--- config.mk ---
export PLATFORM = ihp-sg13g2
export DESIGN_NAME = hazard_unit
export DESIGN_NICKNAME = d
export VERILOG_FILES = /design/src/rtl/hazard_unit.sv
export SDC_FILE = /design/constraint.sdc
export NUM_CORES = 1
export LEC_CHECK = 0
export BUFFER_PORTS_ARGS = -buffer_cell sg13g2_buf_1
export CAP_MARGIN = 10
export CORE_ASPECT_RATIO = 0.75
export CORE_UTILIZATION = 54
export CTS_CLUSTER_SIZE = 8
export DETAILED_ROUTE_END_ITERATION = 7
export PLACE_DENSITY = 0.87
export SETUP_SLACK_MARGIN = 0.05
export SKIP_LAST_GASP = 1
export SYNTH_ARGS = -nofsm -noshare
export SYNTH_HDL_FRONTEND = slang
export SYNTH_SLANG_ARGS = --single-unit
export TNS_END_PERCENT = 100
--- constraint.sdc ---
create_clock -name clk -period 3.4 [get_ports clk]
set_input_delay 0 -clock clk [delete_from_list [all_inputs] [get_ports clk]]
set_output_delay 0 -clock clk [all_outputs]
set_load 0.02 [all_outputs]
--- src/rtl/hazard_unit.sv ---
// hazard_unit -- central pipeline controller for the five-stage RISC-V core.
//
// Purpose:
//   Drives the stall/flush controls of the F/D, D/E, E/M and M/W pipeline
//   registers and the Execute-stage operand-forwarding selects. Multi-cycle
//   data-memory accesses are sequenced by an IDLE/WAIT/ABORT state machine
//   with a timeout. A saturating counter tallies cycles spent with StallF=1.
//
// Configuration macro:
//   FORWARD_EN  defined   : M/W -> E forwarding, load-use stall only.
//               undefined : no forwarding (selects tied to 00); any pending
//                           E/M write to a Decode source stalls Decode.
//
// Ports:
//   clk, reset                      clock, synchronous active-high reset
//   Rs1D, Rs2D                      Decode source registers
//   Rs1E, Rs2E, RdE                 Execute sources / destination
//   RdM, RdW                        Memory / WriteBack destinations
//   RegWriteE/M/W                   per-stage register-write enables
//   LoadE                           Execute instruction is a load
//   PCSrcE                          taken branch/jump resolved in Execute
//   MemReqM, MemReadyM              data-memory request / completion
//   StallF/D/E/M                    hold PC, F-D, D-E, E-M registers
//   FlushD/E/W                      bubble F-D, D-E, M-W registers
//   ForwardAE/BE                    00 regfile, 01 from W, 10 from M
//   MemErr                          sticky memory-timeout flag
//   StallCount                      saturating count of StallF cycles

module hazard_unit #(
    parameter int MEM_TIMEOUT = 16,
    parameter int CNT_W       = 16
) (
    input  logic             clk,
    input  logic             reset,
    input  logic [4:0]       Rs1D,
    input  logic [4:0]       Rs2D,
    input  logic [4:0]       Rs1E,
    input  logic [4:0]       Rs2E,
    input  logic [4:0]       RdE,
    input  logic [4:0]       RdM,
    input  logic [4:0]       RdW,
    input  logic             RegWriteE,
    input  logic             RegWriteM,
    input  logic             RegWriteW,
    input  logic             LoadE,
    input  logic             PCSrcE,
    input  logic             MemReqM,
    input  logic             MemReadyM,
    output logic             StallF,
    output logic             StallD,
    output logic             StallE,
    output logic             StallM,
    output logic             FlushD,
    output logic             FlushE,
    output logic             FlushW,
    output logic [1:0]       ForwardAE,
    output logic [1:0]       ForwardBE,
    output logic             MemErr,
    output logic [CNT_W-1:0] StallCount
);

    localparam int WCNT_W = (MEM_TIMEOUT > 2) ? $clog2(MEM_TIMEOUT) : 1;

    typedef enum logic [1:0] {IDLE, WAIT, ABORT} state_t;

    state_t            state, state_nxt;
    logic [WCNT_W-1:0] wait_cnt, wait_cnt_nxt;

    logic       mem_stall;
    logic       data_stall;
    logic [1:0] fwd_a, fwd_b;

    // ABORT masks the still-asserted request so the pipeline can drain.
    assign mem_stall = MemReqM & ~MemReadyM & (state != ABORT);

`ifdef FORWARD_EN
    // M has the younger value, so it beats W.
    function automatic logic [1:0] fwd_sel(input logic [4:0] rs);
        if (RegWriteM && RdM != 5'd0 && RdM == rs)      return 2'b10;
        else if (RegWriteW && RdW != 5'd0 && RdW == rs) return 2'b01;
        else                                            return 2'b00;
    endfunction

    assign fwd_a      = fwd_sel(Rs1E);
    assign fwd_b      = fwd_sel(Rs2E);
    // Only a load result is too late to forward into the next instruction.
    assign data_stall = LoadE & (RdE != 5'd0) & ((RdE == Rs1D) | (RdE == Rs2D));

    logic unused_sigs;
    assign unused_sigs = RegWriteE;
`else
    assign fwd_a = 2'b00;
    assign fwd_b = 2'b00;
    // W needs no stall: the regfile is write-first.
    assign data_stall =
        (RegWriteE & (RdE != 5'd0) & ((RdE == Rs1D) | (RdE == Rs2D))) |
        (RegWriteM & (RdM != 5'd0) & ((RdM == Rs1D) | (RdM == Rs2D)));

    logic unused_sigs;
    assign unused_sigs = ^{Rs1E, Rs2E, RdW, RegWriteW, LoadE};
`endif

    // Priority: memory stall > taken branch > data hazard. Everything is
    // forced inactive while reset is held.
    always_comb begin
        StallF    = 1'b0;
        StallD    = 1'b0;
        StallE    = 1'b0;
        StallM    = 1'b0;
        FlushD    = 1'b0;
        FlushE    = 1'b0;
        FlushW    = 1'b0;
        ForwardAE = 2'b00;
        ForwardBE = 2'b00;
        if (!reset) begin
            ForwardAE = fwd_a;
            ForwardBE = fwd_b;
            if (mem_stall) begin
                StallF = 1'b1;
                StallD = 1'b1;
                StallE = 1'b1;
                StallM = 1'b1;
                FlushW = 1'b1;
            end else begin
                FlushW = (state == ABORT);
                if (PCSrcE) begin
                    FlushD = 1'b1;
                    FlushE = 1'b1;
                end else if (data_stall) begin
                    StallF = 1'b1;
                    StallD = 1'b1;
                    FlushE = 1'b1;
                end
            end
        end
    end

    always_comb begin
        state_nxt    = state;
        wait_cnt_nxt = wait_cnt;
        case (state)
            IDLE: if (mem_stall) begin
                state_nxt    = WAIT;
                wait_cnt_nxt = WCNT_W'(1);
            end
            WAIT: begin
                // Ready on the limit cycle still completes normally.
                if (MemReadyM)                                state_nxt = IDLE;
                else if (wait_cnt == WCNT_W'(MEM_TIMEOUT - 1)) state_nxt = ABORT;
                else                                          wait_cnt_nxt = wait_cnt + 1'b1;
            end
            ABORT:   state_nxt = IDLE;
            default: state_nxt = IDLE;
        endcase
    end

    always_ff @(posedge clk) begin
        if (reset) begin
            state      <= IDLE;
            wait_cnt   <= '0;
            MemErr     <= 1'b0;
            StallCount <= '0;
        end else begin
            state    <= state_nxt;
            wait_cnt <= wait_cnt_nxt;
            if (state == ABORT)
                MemErr <= 1'b1;
            if (StallF && StallCount != {CNT_W{1'b1}})
                StallCount <= StallCount + 1'b1;
        end
    end

endmodule
==> results.md, run 1 <==
* Seq/Total Area, Yosys at just under 40%
* Non-Filler Instances at 278
* Wire length of the first global-routing pass at 9064 um
* DRT antenna net count at 0
* Hold endpoint: state[1]
* Vias in the first global route at 1,543
* Vias at 1,488
* Worst R2R End: StallCount[14]
* DR WL Metal4 at ~69 um
* Static Leakage at 0.1133 uW
* Core Rows at 16
* Post-Syn Instances at around 200
* Post-CTS resize count at 0
* Final Hold Slack at 0.07283 ns
* Placement Cell Area at 3375 um2
* Share of cells above drive strength 1 at around 3.2%
* Most frequent cells in the layout: buf_1 (58), dfrbpq_1 (23), tiehi (23)
* Fin worst setup slack at 1.893 ns
* Later-pin clock latency in the skew report at 0.19 ns
* Htree depth at 2
* Max Buffers Root-to-Sink at 2
* WP data required at ~3.5 ns
* Chip height at 98.24 um
* Synth unique cells at 30
* Hold violation count in the final report at 0
* Total core area at 5080 um2
* Routability cong. at 0.4842
* Root buf cell: buf_4
* Avg Cell Area, Syn at about 14 um2
* DR DRC count at 0
* Iteration-0 DRC Markers at 82
* IO Pins at 72
* Drt pass-1 iters at 4
* Setup bufs post-CTS at 0
* Hold Buf Count CTS at 0
* Synth area leader: dfrbpq_1
* Pwr Density at roughly 160 nW/um2
* Min Tclk post-route at ~1.5 ns
* ANT cells at 0
* Most common cell after layout, fill and taps aside: buf_1
* Largest net degree at the start of global routing at 9
* Area grow syn2layout at 19.91%
* Post-route cell area at 3453 um2
* Synth Register Bits at 23
* Final worst path period share at 44.31%
* Worst clock skew at between 0.006 and 0.007 ns
* Tapcell count at 0
* R2R Path Start: state[0]
* Routed wl Metal3 at 2216 um
* Total Routing Usage GR at between 6 and 7%
* Metal2 WL at 3271 um
* Hold wc startpoint: MemReadyM
* Peak VDD IR at 1.730 mV
* Setup Crit Path Kind: flip-flop to flip-flop
* Setup TNS at 0 ns
* Dpl cells at between 200 and 300
* Post-DR wirelength/cell at 19.99 um
* RSZ-0062 raised after global routing: false
* Critical path launch point type: flip-flop
* Die X at about 120 um
* CTS buffer count at 5
* Total of max-cap violations at 0
* Count of clock tree sinks at 23
* Arrival @ worst endpoint at 1.56 ns
* Worst Hold Class: input pin to flip-flop
* Endpoint class of the critical path: flip-flop
* Starting density of the core at 56.68%
* Run status: finished clean
* Worst slew pin tran at 0.3693 ns
* DP Worst Slack at around 1.9 ns
* # port buffers at 50
* CP max FO at 8
* Min-Delay Path Depth at 4
* Prevailing post-synth register cell: dfrbpq_1
* Rel. slew slack at 85.27%
* GRT overflow at 0
* Clock-pin slew on the worst setup and hold paths at 0.05 ns
* Synth top area cells: dfrbpq_1 (39%), xor2_1 (8.1%), a21oi_1 (5.0%)
* CTS tree: built
* Antenna violations before repair at 0
* Max-fanout violation count at 0
* Number of synthesis warnings at 1
* Final nets at 323
* Synthesized area at 2879 um2
* Setup violators final at 0
* Routed WL at about 5600 um
* Max Slew Vio Count at 0
* DPL Wire Length at approximately 4600 um
* Share of the synthesized area in the top cell type at 39.13%
* Fmax achieved at 663.8 MHz
* Reg2Reg Depth at 10
* FF-to-FF setup slack at between 1.5 and 2 ns
* Die footprint at 11,720 um2
* Via/cell ratio at 5.353
final cells by class:
type	instances	area, um2
tie cells	27	196.0
repair buffers	58	420.9
multi-input cells	149	1548
inverters	15	83.46
clock buffers	5	72.58
flip-flops and latches	23	1127
fillers	272	1628
clock inverters	1	5.443
cells by family after synthesis:
group	count (synthesis)	synth area share, %
buf+inv	27	6.616
xor+xnor	20	10.08
mux	5	3.151
other cells	2	0.5041
compound gates	36	12.16
simple gates	88	28.36
flops	23	39.13
state kept, by name, indices dropped and copies added, names as in the netlist:
register,cells
StallCount,16
wait_cnt,4
state,2
MemErr,1
per-stage QoR:
step | utilization [%] | total power [uW]
finish | 67.96 | 538.3
global route | 67.96 | 558.3
CTS | 67.96 | 541.2
detailed placement | 66.43 | 428.5
global placement | 66.43 | 426.9
floorplan | - | 409.9
layer usage:
layer,share of wire [%],vias up,track usage [%]
Metal5,0,-,0
Metal4,1.2,0,0
Metal3,40,22,10.09
Metal2,59,639,18.19
Metal1,-,827,-
cell usage after synthesis, drive strengths merged, types with 9 or more instances:
cell and number:
xor2 16, a21oi 18, buf 12, nand3 9, o21ai 15, inv 15
dfrbpq 23, nor3 15, nand2 12, nor2 18
critical path, cell delays in order, from the launching register on:
cell and delay [ns]:
dfrbpq_1 0.22, nand2b_1 0.12, nor2b_1 0.16, nand2_1 0.09
o21ai_1 0.06, a21oi_2 0.08, buf_1 0.17, inv_2 0.06
buf_1 0.14, nand3b_1 0.10, a221oi_1 0.15
worst max path at each step:
stage               slack [ns]             end     startpoint  cells after the start
global route              1.71  StallCount[14]       state[0]                     10
finish                    1.89  StallCount[14]       state[0]                     10
floorplan                 2.13   StallCount[2]  StallCount[1]                      9
detailed placement        1.90  StallCount[14]       state[0]                     10
global placement          1.92   StallCount[3]       state[0]                      9
CTS                       1.88   StallCount[3]       state[0]                      9
power by group:
group          internal [uW]  switching, uW
Clock                   55.1           58.4
Sequential               368           1.88
Combinational           20.9           34.1
Power figures use the tool's default switching activity.
==> inputs of run 2 (changes only) <==
- CORE_UTILIZATION: 54 -> 50
- PLACE_DENSITY: 0.87 -> 0.81
- clock period: 3.4 -> 1.6 ns (I/O delays scaled with it)
==> run 2 against run 1 <==
Net effect:
- register-to-register slack worse by 1.7 ns
- sequential power increased by 110%
- clock power rose by 110%
- hold slack improved by 0.012 ns
- largest power group unchanged
- combinational power rose by 110%
- cell area is 0.42% higher
- critical path type unchanged
==> results.md, run 2 (synthesis results as in run 1) <==
* Non-Filler Instances at 279 (was 278)
* Via/cell ratio at 5.401 (was 5.353)
* Rel. slew slack at 85.95% (was 85.27%)
* Post-CTS resize count at 0 (unchanged)
* Cell mode on critical path: buf_1 (unchanged)
* WP data required at 1.67 ns (was 3.46 ns)
* Arrival @ worst endpoint at 1.48 ns (was 1.56 ns)
* GRT overflow at 0 (unchanged)
* Hold Buf Count CTS at 0 (unchanged)
* Switching Fraction at 17.59% (was 17.53%)
* RSZ-0062 raised after global routing: false (unchanged)
* Worst clock skew at 0.003252 ns (was 0.006262 ns)
* Most frequent cells in the layout: buf_1 (59), dfrbpq_1 (23), tiehi (23) (was buf_1 (58), dfrbpq_1 (23), tiehi (23))
* Fmax achieved at 709.6 MHz (was 663.8 MHz)
* Root buf cell: buf_4 (unchanged)
* Pwr Density at 330.3 nW/um2 (was 155.9 nW/um2)
* Worst R2R End: StallCount[2] (was StallCount[14])
* CTS tree: built (unchanged)
* Hold violation count in the final report at 0 (unchanged)
* R2R Path Start: state[0] (unchanged)
* CTS buffer count at 5 (unchanged)
* Reg2Reg Depth at 9 (was 10)
* Later-pin clock latency in the skew report at 0.19 ns (about the same)
* CP Capture Point: StallCount[2] (was StallCount[14])
* Chip height at 100.7 um (was 98.24 um)
* Largest register FFs at 16 (unchanged)
* Most common cell after layout, fill and taps aside: buf_1 (unchanged)
* Peak VDD IR at 3.782 mV (was 1.730 mV)
* Share of cells above drive strength 1 at 3.584% (was 3.237%)
* Min-Delay Path Depth at 4 (unchanged)
* DRT antenna net count at 0 (unchanged)
* Endpoint class of the critical path: flip-flop (unchanged)
* Worst Hold Class: input pin to flip-flop (unchanged)
* Vias in the first global route at 1,568 (was 1,543)
* Clock-pin slew on the worst setup and hold paths at 0.04 ns (was 0.05 ns)
* Crit path cell chain: nand2b_1 -> nor2b_1 -> nand2_1 -> o21ai_1 -> a21oi_2 -> buf_1 -> buf_1 -> or3_1 -> a21oi_1 (was nand2b_1 -> nor2b_1 -> nand2_1 -> o21ai_1 -> a21oi_2 -> buf_1 -> inv_2 -> buf_1 -> nand3b_1 -> a221oi_1)
* Max stage delay on crit path at 0.22 ns (about the same)
* IO Pins at 72 (unchanged)
* Run status: finished clean (unchanged)
* DR DRC count at 0 (unchanged)
* Final nets at 324 (was 323)
* Die X at 122.6 um (was 119.3 um)
* Critical path launch point type: flip-flop (unchanged)
* Setup Crit Path Kind: flip-flop to flip-flop (unchanged)
* Clock power frac at 21.1% (about the same)
* Total of max-cap violations at 0 (unchanged)
* Wire length of the first global-routing pass at 9028 um (was 9064 um)
* CP max-delay cell: dfrbpq_1 (unchanged)
* DR WL Metal4 at 41 um (was 69 um)
* Sequential power share at 68.6% (was 68.7%)
* Total core area at 5614 um2 (was 5080 um2)
* Largest regs: StallCount: 16 flops, wait_cnt: 4 flops, state: 2 flops (unchanged)
* WP buf/inv at 2 (was 3)
* Count of clock tree sinks at 23 (unchanged)
* Comb pwr share at 10.3% (was 10.2%)
* Worst slew pin tran at 0.3522 ns (was 0.3693 ns)
* Critical path's top delay family: simple AND/OR/NAND/NOR gates (unchanged)
* Starting density of the core at 51.29% (was 56.68%)
* Static Leakage at 0.1455 uW (was 0.1133 uW)
* Max-fanout violation count at 0 (unchanged)
* Antenna violations before repair at 0 (unchanged)
* Min Tclk post-route at 1.409 ns (was 1.507 ns)
* Largest net degree at the start of global routing at 9 (unchanged)
* Setup TNS at 0 ns (unchanged)
* Post-DR wirelength/cell at 19.85 um (was 19.99 um)
* Area grow syn2layout at 20.42% (was 19.91%)
* Critical path depth in cells at 9 (was 10)
* Dpl cells at 273 (was 272)
* Iteration-0 DRC Markers at 78 (was 82)
* Die footprint at 12,350 um2 (was 11,720 um2)
* Crit. Startpoint: state[0] (unchanged)
* Max Buffers Root-to-Sink at 2 (unchanged)
* Metal2 WL at 3231 um (was 3271 um)
* Htree depth at 2 (unchanged)
* Tapcell count at 0 (unchanged)
* Final worst path period share at 88.07% (was 44.31%)
* Setup bufs post-CTS at 0 (unchanged)
* Vias at 1,507 (was 1,488)
* # port buffers at 50 (unchanged)
* Core Rows at 17 (was 16)
* Top reg by flops: StallCount (unchanged)
* CP max FO at 7 (was 8)
* Internal power at 943.5 uW (was 443.8 uW)
* Setup violators final at 0 (unchanged)
* Switch Pwr at 201.4 uW (was 94.36 uW)
* Routed WL at 5538 um (was 5557 um)
* Total Routing Usage GR at 6.516% (was 6.800%)
* Routed wl Metal3 at 2265 um (was 2216 um)
* FF-to-FF setup slack at 0.19 ns (was 1.89 ns)
* ANT cells at 0 (unchanged)
* Drt pass-1 iters at 4 (unchanged)
* DPL Wire Length at 4656 um (was 4638 um)
* Routability cong. at 0.4730 (was 0.4842)
* Max Slew Vio Count at 0 (unchanged)
## run 2: metrics by stage
stage	hold slack, ns	utilization, %	area, um2	setup WS, ns	power, uW
after CTS	0.07527	61.64	3460	0.1948	1152
final	0.08453	61.76	3467	0.1908	1145
after global placement	0.2780	60.25	3382	0.2350	907.6
after floorplan	0.1206	-	3061	0.3335	871.1
after global routing	0.09355	61.76	3467	0.05007	1188
after detailed placement	0.2763	60.25	3382	0.2051	911.4
## run 2: final cells by class
cell class / count / area, um2
inverter: 15 / 83.46
tie: 27 / 196.0
sequential: 23 / 1127
clock buffer: 5 / 72.58
timing repair buffer: 59 / 428.2
multi-input combinational: 149 / 1555
clock inverter: 1 / 5.443
fill: 308 / 2146
## run 2: how the worst min path moves through the flow
| stage | startpoint | end | slack [ns] |
|---|---|---|---|
| 6_report | MemReadyM | state[1] | 0.08 |
| 5_1_grt | MemReadyM | state[1] | 0.09 |
| 4_1_cts | MemReadyM | state[1] | 0.08 |
| 3_5_place_dp | MemReadyM | state[1] | 0.28 |
| 3_3_place_gp | MemReadyM | state[1] | 0.28 |
| 2_1_floorplan | PCSrcE | FlushD | 0.12 |
## run 2: worst reg2reg max path, stage delays in order (launching register included)
cell,delay [ns]
dfrbpq_1,0.22
nand2b_1,0.11
nor2b_1,0.16
nand2_1,0.09
o21ai_1,0.07
a21oi_2,0.11
buf_1,0.16
buf_1,0.14
or3_1,0.16
a21oi_1,0.06
## run 2: power groups by stage
stage                     Sequential, uW  Clock (uW)  Combinational, uW
after floorplan                      796           0               75.2
after global routing                 785         273                131
after global placement               795           0                112
after CTS                            785         251                116
after detailed placement             796           0                116
final                                786         242                118
## run 2: layer usage
layer	track usage, %	part of all wire (%)	up-vias
Metal1	-	-	832
Metal2	18.23	58	669
Metal3	9.395	41	6
Metal4	0	0.74	0
Metal5	0	0	-
==> inputs of run 3 (changes only) <==
- clock period: 1.6 -> 1.43 ns (I/O delays scaled with it)
==> run 3 against run 2 <==
Net effect:
- largest power group unchanged
- sequential cell count did not move
- die area did not move
- non-clock buffer count rose by 8
- critical path type unchanged
- critical endpoint is now StallCount[10]
- count of clock-buffer cells in the layout did not move
==> results.md, run 3 (synthesis results as in run 1) <==
* Run status: finished clean (unchanged)
* Arrival @ worst endpoint at 1.36 ns (was 1.48 ns)
* CTS buffer count at 5 (unchanged)
* Largest regs: StallCount: 16 flops, wait_cnt: 4 flops, state: 2 flops (unchanged)
* Root buf cell: buf_4 (unchanged)
* Antenna violations before repair at 0 (unchanged)
* Max stage delay on crit path at 0.25 ns (was 0.22 ns)
* Die footprint at 12,350 um2 (unchanged)
* CP max-delay cell: dfrbpq_1 (unchanged)
* CP max FO at 8 (was 7)
* Via/cell ratio at 5.366 (was 5.401)
* Multi-input gate area at 1559 um2 (was 1555 um2)
* DRT antenna net count at 0 (unchanged)
* R2R Path Start: StallCount[0] (was state[0])
* Reg2Reg Depth at 6 (was 9)
* Later-pin clock latency in the skew report at 0.19 ns (about the same)
* Worst slew pin tran at 0.3525 ns (was 0.3522 ns)
* Drt pass-1 iters at 4 (unchanged)
* DPL Wire Length at 4805 um (was 4656 um)
* Htree depth at 2 (unchanged)
* Setup Crit Path Kind: flip-flop to flip-flop (unchanged)
* Non-Filler Instances at 287 (was 279)
* Final worst path period share at 89.56% (was 88.07%)
* Final nets at 332 (was 324)
* Crit path cell chain: nand4_1 -> nor2_2 -> nand3_1 -> buf_2 -> nor4_1 -> mux2_1 (was nand2b_1 -> nor2b_1 -> nand2_1 -> o21ai_1 -> a21oi_2 -> buf_1 -> buf_1 -> or3_1 -> a21oi_1)
* WP data required at 1.51 ns (was 1.67 ns)
* Largest register FFs at 16 (unchanged)
* Fmax achieved at 780.8 MHz (was 709.6 MHz)
* Largest net degree at the start of global routing at 9 (unchanged)
* Worst clock skew at 0.004672 ns (was 0.003252 ns)
* Hold violation count in the final report at 0 (unchanged)
* Grt Metal2 use at 18.44% (was 18.23%)
* Iteration-0 DRC Markers at 67 (was 78)
* Wire length of the first global-routing pass at 9295 um (was 9028 um)
* Min Tclk post-route at 1.281 ns (was 1.409 ns)
* Vias in the first global route at 1,594 (was 1,568)
* Routability cong. at 0.4729 (was 0.4730)
* Critical path launch point type: flip-flop (unchanged)
* Total of max-cap violations at 0 (unchanged)
* ANT cells at 0 (unchanged)
* Grt Metal3 use at 9.564% (was 9.395%)
* RSZ-0062 raised after global routing: true (was false)
* Tapcell count at 0 (unchanged)
* Reg area at 1129 um2 (was 1127 um2)
* Crit. Startpoint: StallCount[0] (was state[0])
* IO Pins at 72 (unchanged)
* Setup TNS at 0 ns (unchanged)
* CP Capture Point: StallCount[10] (was StallCount[2])
* Endpoint class of the critical path: flip-flop (unchanged)
* Total Routing Usage GR at 6.608% (was 6.516%)
* Max Buffers Root-to-Sink at 2 (unchanged)
* Vias at 1,540 (was 1,507)
* Worst R2R End: StallCount[10] (was StallCount[2])
* Static Leakage at 0.1409 uW (was 0.1455 uW)
* Starting density of the core at 51.29% (unchanged)
* Post-layout util at 63.09% (was 61.76%)
* Dpl cells at 277 (was 273)
* Routed WL at 5811 um (was 5538 um)
* Clock-pin slew on the worst setup and hold paths at 0.04 ns (about the same)
* Core Rows at 17 (unchanged)
* Die X at 122.6 um (unchanged)
* Max Slew Vio Count at 0 (unchanged)
* Most frequent cells in the layout: buf_1 (64), tiehi (23), dfrbpq_1 (22) (was buf_1 (59), dfrbpq_1 (23), tiehi (23))
* Count of clock tree sinks at 23 (unchanged)
* Metal4 usage at 0% (unchanged)
* Rel. slew slack at 85.94% (was 85.95%)
* Max-fanout violation count at 0 (unchanged)
* Top reg by flops: StallCount (unchanged)
* DR DRC count at 0 (unchanged)
* GRT overflow at 0 (unchanged)
* Post-DR wirelength/cell at 20.25 um (was 19.85 um)
* Peak VDD IR at 3.158 mV (was 3.782 mV)
* Most common cell after layout, fill and taps aside: buf_1 (unchanged)
* Share of cells above drive strength 1 at 5.226% (was 3.584%)
* FF-to-FF setup slack at 0.15 ns (was 0.19 ns)
* Setup violators final at 0 (unchanged)
* Chip height at 100.7 um (unchanged)
* CTS tree: built (unchanged)
* Total core area at 5614 um2 (unchanged)
* Fillers at 304 (was 308)
* GR peak layer: Metal2 (unchanged)
* # port buffers at 50 (unchanged)
* Worst Hold Class: input pin to flip-flop (unchanged)
* Pwr Density at 363.4 nW/um2 (was 330.3 nW/um2)
* Area grow syn2layout at 23.00% (was 20.42%)
## run 3: timing repair
action                                  4_1_cts  5_1_grt
hold buffers                                  0        0
endpoints found under the hold margin         0        0
endpoints found under the setup margin        0       17
resized for setup                             0        6
setup buffers                                 0        4
## run 3: report_power, final
part | switching (uW) | internal, uW | total [uW]
Clock | 140 | 131 | 271
Sequential | 4.41 | 875 | 879
Combinational | 83.2 | 52.9 | 136
Total | 228 | 1060 | 1290
## run 3: stage by stage
step	total power (uW)	worst slack [ns]	instance area [um2]	hold WS [ns]
3_3_place_gp	1016	0.1169	3413	0.2640
6_report	1287	0.1493	3542	0.07339
4_1_cts	1290	0.05365	3491	0.06923
3_5_place_dp	1020	0.07713	3413	0.2654
2_1_floorplan	974.7	0.1635	3061	0.1206
5_1_grt	1334	0.02477	3542	0.09294
## run 3: routing by layer
metal	routed length, um	part of all wire [%]
Metal2	3415	59
Metal4	100	1.7
Metal3	2295	39
Metal5	0	0
## run 3: how the worst min path moves through the flow
stage,start,end,slack (ns),depth (start not counted)
finish,reset,wait_cnt[3],0.07,4
global route,MemReadyM,state[1],0.09,4
CTS,MemReadyM,state[1],0.07,4
detailed placement,reset,FlushE,0.27,3
global placement,reset,FlushE,0.26,3
floorplan,PCSrcE,FlushD,0.12,2
## run 3: area by class of cell
| class | instances | share of cell area [%] |
|---|---|---|
| Clock inverter | 1 | 0.1537 |
| Multi-Input combinational cell | 149 | 44.01 |
| Sequential cell | 23 | 31.86 |
| Tie cell | 27 | 5.533 |
| Timing Repair Buffer | 67 | 14.04 |
| Clock buffer | 5 | 2.049 |
| Inverter | 15 | 2.357 |
## run 3: worst max-delay path, delay by kind of cell, from the launching register on
family | cells | cell delay, ns
DFF | 1 | 0.25
muxes | 1 | 0.20
and+or+nand+nor | 4 | 0.58
buffers and inverters | 1 | 0.14
